## src/rtl/fetch_ctrl.sv

```systemverilog
// Instruction-fetch sequencer: drives the IF PC register controls, runs the
// req/ack handshake to instruction memory and holds one word for decode.
module fetch_ctrl #(
  parameter int          ADDR_W  = 16,
  parameter int          DATA_W  = 16,
  parameter logic [3:0]  HALT_OP = 4'hF
) (
  input  logic              clk,
  input  logic              rst,
  input  logic [ADDR_W-1:0] pc,
  output logic              hlt,
  output logic              useAlt,
  output logic [ADDR_W-1:0] altAddress,
  output logic              memReq,
  output logic [ADDR_W-1:0] memAddr,
  input  logic              memAck,
  input  logic [DATA_W-1:0] memData,
  input  logic              redirect,
  input  logic [ADDR_W-1:0] redirectAddr,
  input  logic              stall,
  output logic [DATA_W-1:0] instr,
  output logic              instrValid,
  output logic              halted
);

  // state  | meaning
  // IDLE   | one settling cycle after reset, PC frozen
  // FETCH  | request to pc outstanding; ack loads instr and advances PC
  // WAIT   | loaded word blocked by stall; no new request until it drains
  // SQUASH | old request still outstanding after a redirect; its data is dropped
  // HALTED | HALT opcode fetched; only rst leaves this state
  typedef enum logic [2:0] {
    IDLE,
    FETCH,
    WAIT,
    SQUASH,
    HALTED
  } state_t;

  state_t            state;
  logic [ADDR_W-1:0] addr_q;
  logic              redir_en;
  logic              consume;
  logic              is_halt;

  always_comb begin
    redir_en   = redirect && ((state == FETCH) || (state == WAIT) || (state == SQUASH));
    consume    = instrValid && !stall;
    is_halt    = (memData[DATA_W-1 -: 4] == HALT_OP);
    useAlt     = redir_en;
    altAddress = redir_en ? redirectAddr : '0;
    hlt        = !(redir_en || ((state == FETCH) && memAck));
    // Gated by rst so an outstanding request is dropped in the reset cycle itself
    memReq     = !rst && ((state == FETCH) || (state == SQUASH));
    memAddr    = (state == FETCH) ? pc : addr_q;
  end

  always_ff @(posedge clk) begin
    if (rst) begin
      state      <= IDLE;
      addr_q     <= '0;
      instr      <= '0;
      instrValid <= 1'b0;
      halted     <= 1'b0;
    end else begin
      if (consume) instrValid <= 1'b0;

      unique case (state)
        IDLE: state <= FETCH;

        FETCH: begin
          addr_q <= pc;
          if (redirect) begin
            instrValid <= 1'b0;
            state      <= memAck ? FETCH : SQUASH;
          end else if (memAck) begin
            instr      <= memData;
            instrValid <= 1'b1;
            if (is_halt) begin
              state  <= HALTED;
              halted <= 1'b1;
            end else if (stall) begin
              state <= WAIT;
            end else begin
              state <= FETCH;
            end
          end
        end

        WAIT: begin
          if (redirect) begin
            instrValid <= 1'b0;
            state      <= FETCH;
          end else if (consume) begin
            state <= FETCH;
          end
        end

        SQUASH: begin
          if (redirect) instrValid <= 1'b0;
          if (memAck) state <= FETCH;
        end

        HALTED: halted <= 1'b1;

        default: state <= IDLE;
      endcase
    end
  end

endmodule

```

## config.mk

```make
export PLATFORM = asap7
export DESIGN_NAME = fetch_ctrl
export DESIGN_NICKNAME = d
export VERILOG_FILES = /design/src/rtl/fetch_ctrl.sv
export SDC_FILE = /design/constraint.sdc
export NUM_CORES = 1
export LEC_CHECK = 0
export CAP_MARGIN = 20
export CORE_ASPECT_RATIO = 1.75
export CORE_MARGIN = 1.5
export CORE_UTILIZATION = 56
export CORNER = BC
export CTS_CLUSTER_DIAMETER = 25
export DETAILED_ROUTE_END_ITERATION = 8
export DONT_BUFFER_PORTS = 1
export HOLD_SLACK_MARGIN = 12.0
export PLACE_DENSITY = 0.76
export SLEW_MARGIN = 25
export SYNTH_ARGS = -nofsm -noshare
export SYNTH_HDL_FRONTEND = slang
export SYNTH_SLANG_ARGS = --single-unit
export TNS_END_PERCENT = 10
```

## constraint.sdc

```tcl
# times in ps, capacitances in fF
create_clock -name clk -period 180 [get_ports clk]
set_input_delay 36 -clock clk [delete_from_list [all_inputs] [get_ports clk]]
set_output_delay 36 -clock clk [all_outputs]
set_load 10 [all_outputs]
```

### After elaboration in Yosys (flattened, before gate mapping)

Index checks and enable logic that the tools add are counted.

* register bits after elaboration: 37
* output and inout port bits: 53
* word-level logic and storage cells: 55

* eq/ne operators: 11
* mux-type cells: 20
* bitwise operators: 2
* reductions and logical operators: 17

Operator list (number)
* 16-bit 2-to-1 mux: 2
* 3-bit 2-to-1 mux: 6
* 3-bit case mux with 5 select lines: 1
* 2-bit inequality test (second input constant): 4
* 4-bit AND reduction: 2
* 1-bit 2-to-1 mux: 7
* 3-bit by 2-bit == test with 1-bit output (second input constant): 2
* 3-bit inequality test (second input constant): 2
* 4-bit == test (second input constant): 1
* 1-bit logical AND: 4
* 1-bit logical OR: 4
* 2-bit 2-to-1 mux: 2
* 1-bit case mux with 2 select lines: 2
* 3-bit by 1-bit == test with 1-bit output (second input constant): 1
* 3-bit == test (second input constant): 1
* 1-bit zero test: 3
* 3-bit zero test: 1
* 3-bit AND reduction: 1
* 1-bit NOT: 2
* 2-bit nonzero test: 1
* 2-bit OR reduction: 1

### Depth between registers and ports, before layout

Gate-level depths: netlist of run 1.

* depth after elaboration: 6
* gate-level depth with buffers: 7
* depth with buffers taken out: 4

### Worst setup path before layout of run 1

OpenSTA, ideal clock, no wires.

* path kind: flip-flop to output port
* start: reg state[0]
* end: out altAddress[10]
* arrival: 165.9 ps
* path slack: -21.9 ps
* cell stages (with the launch flop): 6
* buffers on the path: 2
* cell sequence: DFFHQNx1 -> NAND2x1 -> AND3x1 -> BUFx2 -> BUFx3 -> AND2x2

* word-level cells in the longest chain between the ends: 5
* elaborated cells between the ends (all ways): 7
* classes of those cells: eq/ne (3); mux (1); reduce/logical (3)

RTL lines
* from (decl): line 40 `state_t state;`
* from (signal assigned): line 75 `state <= memAck ? FETCH : SQUASH;`
* 3-bit by 1-bit == test with 1-bit output or 3-bit by 2-bit == test with 1-bit output (tied branches): line 47 `redir_en = redirect && ((state == FETCH) || (state == WAIT) || (state == SQUASH));`
* 1-bit logical OR: line 47
* 1-bit logical OR (*): line 47
* 1-bit logical AND (*): line 47
* named net useAlt: line 12 `output logic useAlt,`
* 16-bit 2-to-1 mux (*): line 51 `altAddress = redir_en ? redirectAddr : '0;`
* to (decl): line 13 `output logic [ADDR_W-1:0] altAddress,`

Mark *: on every way through the listed nets, which the timed path passes. The rest lies on a longest branch.

### Final worst setup path of run 1

* start: reg state[1]
* end: out memAddr[6]

* word-level cells in the longest chain between the ends: 2

RTL lines
* 3-bit by 1-bit == test with 1-bit output: line 55 `memAddr = (state == FETCH) ? pc : addr_q;`
* 16-bit 2-to-1 mux: line 55
* to (decl): line 15 `output logic [ADDR_W-1:0] memAddr,`

Every way passes these cells.

==> impl_metrics.tcl, run 1 <==
set metrics [dict create \
    setup_total_negative_slack_ps -1257 \
    detail_route.first_pass.iterations 2 \
    routed-via-count 2121 \
    dpl.hpwl_um 506 \
    antenna_cells_inserted 0 \
    final.min_clock_period_ps 220 \
    part_of_the_total_power_dissipated_in_the_clock_network 0.165 \
    critPathKind "flop to output port" \
    share_comb_of_total_power 0.471 \
    power.switching_mw 0.399 \
    post_synth_num_cell_types 26 \
    h-tree-depth 2 \
    failing_checks "setup timing" \
    timing.fmax_mhz 4540 \
    ys.warnings.count 1 \
    gp_congestion 0.576 \
    ys_seq_elements 37 \
    seq_area_frac_synth 0.391 \
    synthesized_area_fraction_occupied_by_adder_cells 0 \
    static-leakage-power_nw 26.5 \
    worst_pin_slew_ps 74.2 \
    fraction_of_the_mapped_netlist_area_in_simple_logic_gates 0.319 \
    synth-compound-area-share 0.182 \
    fin_nets 322 \
    critical_path_required_ps 144 \
    m3_length_um 328 \
    wire_per_inst_um 1.98 \
    rr_endpoint "instr[11]" \
    relative_area_change_from_synthesis_to_final_layout_pct 30.6 \
    grt_remaining_overflow 0 \
    post_route_cells_drive_above_1_share 0.593 \
    worst_ir_drop_vdd_uv 10200 \
    chipHeight_um 12.3 \
    ant_nets 0 \
    cts_tree "built" \
    die-width_um 8.31 \
    design.die.area_um2 102 \
    insertion_delay_of_the_later_clocked_pin_in_the_worst_skew_pair_ps 38 \
    clock_path_buffers 2 \
    setup_repair_after_global_routing_missed_its_margin "true" \
    endpoint_kind "output port" \
    wl_m2_um 187 \
    multiInputGateArea_um2 16.4 \
    gr-usage-all-layers 0.0767 \
    number_of_cts_inserted_buffers 5 \
    initial_core_util 0.586 \
    combinational_family_with_the_most_area_after_synthesis "simple AND/OR/NAND/NOR gates" \
    grt_pass1_wl_um 998 \
    run_status "finished, violations left" \
    finalCritPeriodShare 1.22 \
    timing.critical_path.to "memAddr[6]" \
    timing.critical_path.from_type "flop" \
    rows 33 \
    synthesis.instances 224 \
    grt_start_max_net_pins 36 \
    design.core.area_um2 47.2 \
    layout.cells.most_common "BUFx2" \
    grt_pass1_vias 2072 \
    yosys.area_share.xor_xnor 0 \
    stdcell_area_um2 36.1 \
    synth_nets 277 \
    relSlewSlack 0.768 \
    timing.final.max_slew_violations 0 \
    synth.avg_cell_area_um2 0.123 \
    fin_util 0.765 \
    hold_path_class "input pin to flop" \
    floorplan.io_pins 106 \
    fin_skew_ps 3.21 \
    finalHoldViolations 0 \
    cts_root_buf "BUFx2" \
    routed_wl_um 666 \
    timing.final.setup_violations 35 \
    synth_area_um2 27.6 \
    wl_m4_um 77 \
    p_seq_frac 0.365 \
    power.density_cell_area_nw_per_um2 27900 \
    path_max_fanout 8 \
    p_int_mw 0.606 \
    ff2ff_path_depth 6 \
    pre_cts_ws_ps -0.135 \
    layout.area.seq_um2 10.8 \
    switching_share 0.397 \
    launch_instance_of_the_worst_register_to_register_path "state[0]" \
    drc 0 \
    nFillCells 210 \
    port-buffer-count 0 \
    startpoint "state[1]" \
    max_capacitance_violation_total 0 \
    clock_pin_slew_on_the_worst_setup_and_hold_paths_ps 23 \
    drt_via_density 6.31 \
    final_cell_mix "BUFx2, DFFHQNx1, INVx1, AND2x2, OA21x2" \
    worst_slack_ps -40.1 \
    design_power_total_mw 1.01 \
    clock_sink_count 37 \
    postPlaceCellArea_um2 31.4 \
    r2r_setup_slack_ps 0.6 \
    drt-initial-drc-count 27 \
    worstPathArrival_ps 184 \
]
routing by layer:
metal	part of all wire	GRT usage	vias to the layer above
M1	-	-	804
M2	0.28	0.123	1045
M3	0.49	0.160	196
M4	0.12	0.0467	76
M5	0.11	0.0449	0
M6	0	0	0
M7	0	0	-
area by class of cell:
| class | instances | share of cell area |
|---|---|---|
| clock inverter | 1 | 0.00202 |
| tap | 66 | 0.0534 |
| timing repair buffer | 53 | 0.139 |
| multi-input combinational | 145 | 0.456 |
| clock buffer | 7 | 0.0154 |
| sequential | 37 | 0.300 |
| inverter | 27 | 0.0348 |
power by group through the flow:
stage	combinational (mW)	sequential, mW	clock, mW
4_1_cts	0.455	0.367	0.167
2_1_floorplan	0.402	0.377	0
3_5_place_dp	0.421	0.379	0
5_1_grt	0.485	0.368	0.175
6_report	0.473	0.367	0.165
3_3_place_gp	0.418	0.378	0
cells in the mapped netlist:
cell       n  area share
AND2x2    34        0.11
AND3x1     4       0.013
AND4x1     2      0.0074
AND5x1     1      0.0042
AO21x1     4       0.013
AO32x1     2      0.0084
AOI211x1   1      0.0063
AOI21x1    1      0.0042
BUFx12f    2       0.019
BUFx2      7       0.018
BUFx3      2      0.0063
BUFx4f     1      0.0042
BUFx6f     3       0.016
DFFHQNx1  37        0.39
INVx1     25       0.040
INVx2      1      0.0021
INVx4      1      0.0032
NAND2x1   18       0.057
NOR2x1    18       0.057
NOR2x2     1      0.0053
OA211x2   17       0.072
OA21x2    20       0.074
OAI21x1    1      0.0042
OR2x2     17       0.054
OR3x1      3      0.0095
OR5x1      1      0.0042
critical path, cell delays in order, from the launching register on:
cell	delay [ps]
DFFHQNx2	55
AND3x4	30
BUFx6f	17
AND2x2	17
OR2x6	23
flip-flops by register name, indices dropped and copies added, names as in the netlist:
signal      flops
addr_q         16
instrValid      1
state           3
halted          1
instr          16
how the worst min path moves through the flow:
stage	start	to	slack, ps	cells past startpoint
floorplan	rst	halted	32	1
CTS	pc[15]	addr_q[15]	12	2
global placement	rst	halted	32	1
detailed placement	rst	halted	32	1
global route	pc[3]	addr_q[3]	12	2
finish	pc[3]	addr_q[3]	14	2
per-stage QoR:
stage | instances | hold slack (ps)
finish | 336 | 13.8
detailed placement | 290 | 32.3
global route | 336 | 12.1
floorplan | 224 | 31.5
global placement | 290 | 32.2
CTS | 324 | 12.1
logic make-up after synthesis:
kind of cell,count (synthesis)
AND/OR/NAND/NOR,99
buffers and inverters,42
AO/OA/AOI/OAI,46
flip-flops,37
timing repair:
item / CTS / global route
setup endpoints to repair: 35 / 45
endpoints found under the hold margin: 22 / 10
setup buffers: 1 / 2
resized for setup: 16 / 9
pin swaps: 12 / 8
gates cloned: 2 / 0
hold buffers: 23 / 10
Power figures use the tool's default switching activity.
==> run 2, diff against run 1 <==
==> constraint.sdc (replaced) <==
# times in ps, capacitances in fF
create_clock -name clk -period 180 [get_ports clk]
set_input_delay 45 -clock clk [delete_from_list [all_inputs] [get_ports clk]]
set_output_delay 45 -clock clk [all_outputs]
set_load 10 [all_outputs]
==> impl_metrics.tcl, run 2 (synthesis results as in run 1) <==
set metrics [dict create \
    run_status "finished, violations left" \
    failing_checks "setup timing" \
    cts_tree "built" \
    finalHoldViolations 0 \
    critical_path_required_ps 135 \
    worst_path_dominant_cell_family "simple AND/OR/NAND/NOR gates" \
    gr-usage-all-layers 0.0768 \
    dpl.hpwl_um 514 \
    drt-initial-drc-count 28 \
    die-width_um 8.31 \
    setup_repair_after_global_routing_missed_its_margin "true" \
    critPathKind "flop to output port" \
    part_of_the_total_power_dissipated_in_the_clock_network 0.166 \
    postPlaceCellArea_um2 31.4 \
    routed-via-count 1974 \
    holdWs_ps 13.1 \
    post-cts-setup-buffer-count 0 \
    final_cell_mix "DFFHQNx1, INVx1, BUFx2, OA21x2" \
    insertion_delay_of_the_later_clocked_pin_in_the_worst_skew_pair_ps 38 \
    hold_path_class "input pin to flop" \
    worst_pin_slew_ps 68.3 \
    share_comb_of_total_power 0.460 \
    timing.fmax_mhz 4470 \
    clock_path_buffers 2 \
    port-buffer-count 0 \
    power.switching_mw 0.398 \
    relSlewSlack 0.787 \
    detail_route.first_pass.iterations 2 \
    antenna_cells_inserted 0 \
    grt_pass1_vias 2060 \
    timing.critical_path.from_type "flop" \
    h-tree-depth 2 \
    worstPathArrival_ps 179 \
    p_int_mw 0.579 \
    switching_share 0.407 \
    finalCritPeriodShare 1.24 \
    critical_path.slowest_cell "DFFHQNx2" \
    drc 0 \
    p_seq_frac 0.375 \
    fin_skew_ps 2.95 \
    cts_root_buf "BUFx2" \
    gp_congestion 0.607 \
    post_route_cells_drive_above_1_share 0.565 \
    design.die.area_um2 102 \
    grt_remaining_overflow 0 \
    worst_ir_drop_vdd_uv 10300 \
    path_buf_inv 1 \
    drt_via_density 6.19 \
    clock_sink_count 37 \
    rows 33 \
    path_max_fanout 16 \
    relative_area_change_from_synthesis_to_final_layout_pct 26.1 \
    grt_pass1_wl_um 998 \
    routed_wl_um 650 \
    timing.final.max_slew_violations 0 \
    static-leakage-power_nw 26.0 \
    grt_start_max_net_pins 36 \
    fin_nets 305 \
    endpoint_kind "output port" \
    stdcell_area_um2 34.8 \
    number_of_cts_inserted_buffers 5 \
    biggest_cell_delay_along_the_critical_path_ps 49 \
    initial_core_util 0.586 \
    worst_slack_ps -43.6 \
    floorplan.io_pins 106 \
    final.min_clock_period_ps 224 \
    largestRegisters "addr_q: 16 flops, instr: 16 flops, state: 3 flops" \
    chipHeight_um 12.3 \
    power.density_cell_area_nw_per_um2 28100 \
    timing.final.setup_violations 48 \
    max_capacitance_violation_total 0 \
    wire_per_inst_um 2.04 \
    layout.cells.most_common "DFFHQNx1" \
    ant_nets 0 \
    critical_path.cell_chain "INVx2 -> AND3x4 -> AND2x2 -> OR2x6" \
    design.core.area_um2 47.2 \
    clock_pin_slew_on_the_worst_setup_and_hold_paths_ps 26 \
]
-- run 2: cell count changes in the layout (fill, tap and decap cells not counted), sizes merged --
cell,delta
BUF,-19
INV,+1
AND3,+1
-- run 2: per-layer routing --
layer  part of all wire  wire (um)  up-vias  GRT usage
M2                 0.29        189      986      0.126
M3                 0.49        317      147      0.160
M6                    0          0        0          0
M5                 0.12         77        0     0.0529
M4                 0.10         66       69     0.0365
M7                    0          0        -          0
M1                    -          -      772          -
-- run 2: path summary, 6_finish.rpt --
check / start / to / slack [ps] / cells after the start
worst max register to register: state[1] / instr[10] / -5 / 6
worst max-delay path: state[0] / memAddr[7] / -44 / 4
worst min-delay path: memAck / state[0] / 13 / 2
worst min register to register: addr_q[12] / addr_q[12] / 53 / 2
-- run 2: final cells by class --
type                       count  area (um2)
sequential                    37        10.8
tap                           66        1.92
timing repair buffer          35        3.38
clock inverter                 2       0.175
fill                         235        12.3
inverter                      27        1.25
clock buffer                   6       0.437
multi-input combinational    146        16.8
-- run 2: metrics by stage --
stage / setup WS (ps) / TNS, ps / util / power (mW) / instances
2_1_floorplan: -6.81 / -163 / - / 0.784 / 224
3_3_place_gp: -8.09 / -209 / 0.667 / 0.793 / 290
3_5_place_dp: -10.8 / -303 / 0.667 / 0.798 / 290
4_1_cts: -42.8 / -1447 / 0.729 / 0.979 / 314
5_1_grt: -50.4 / -1760 / 0.738 / 1.00 / 319
6_report: -43.6 / -1490 / 0.738 / 0.977 / 319
-- run 2: timing repair --
item / CTS / global route
hold endpoints to repair: 12 / 5
pin swaps: 9 / 4
hold buffers: 13 / 5
endpoints found under the setup margin: 51 / 51
resized for setup: 23 / 2
cloned: 3 / 0
-- run 2: power by group through the flow --
stage               Clock, mW  Sequential, mW  Combinational, mW
floorplan                   0           0.377              0.407
global placement            0           0.377              0.415
detailed placement          0           0.378              0.420
CTS                     0.165           0.366              0.448
global route            0.175           0.368              0.462
finish                  0.162           0.366              0.449
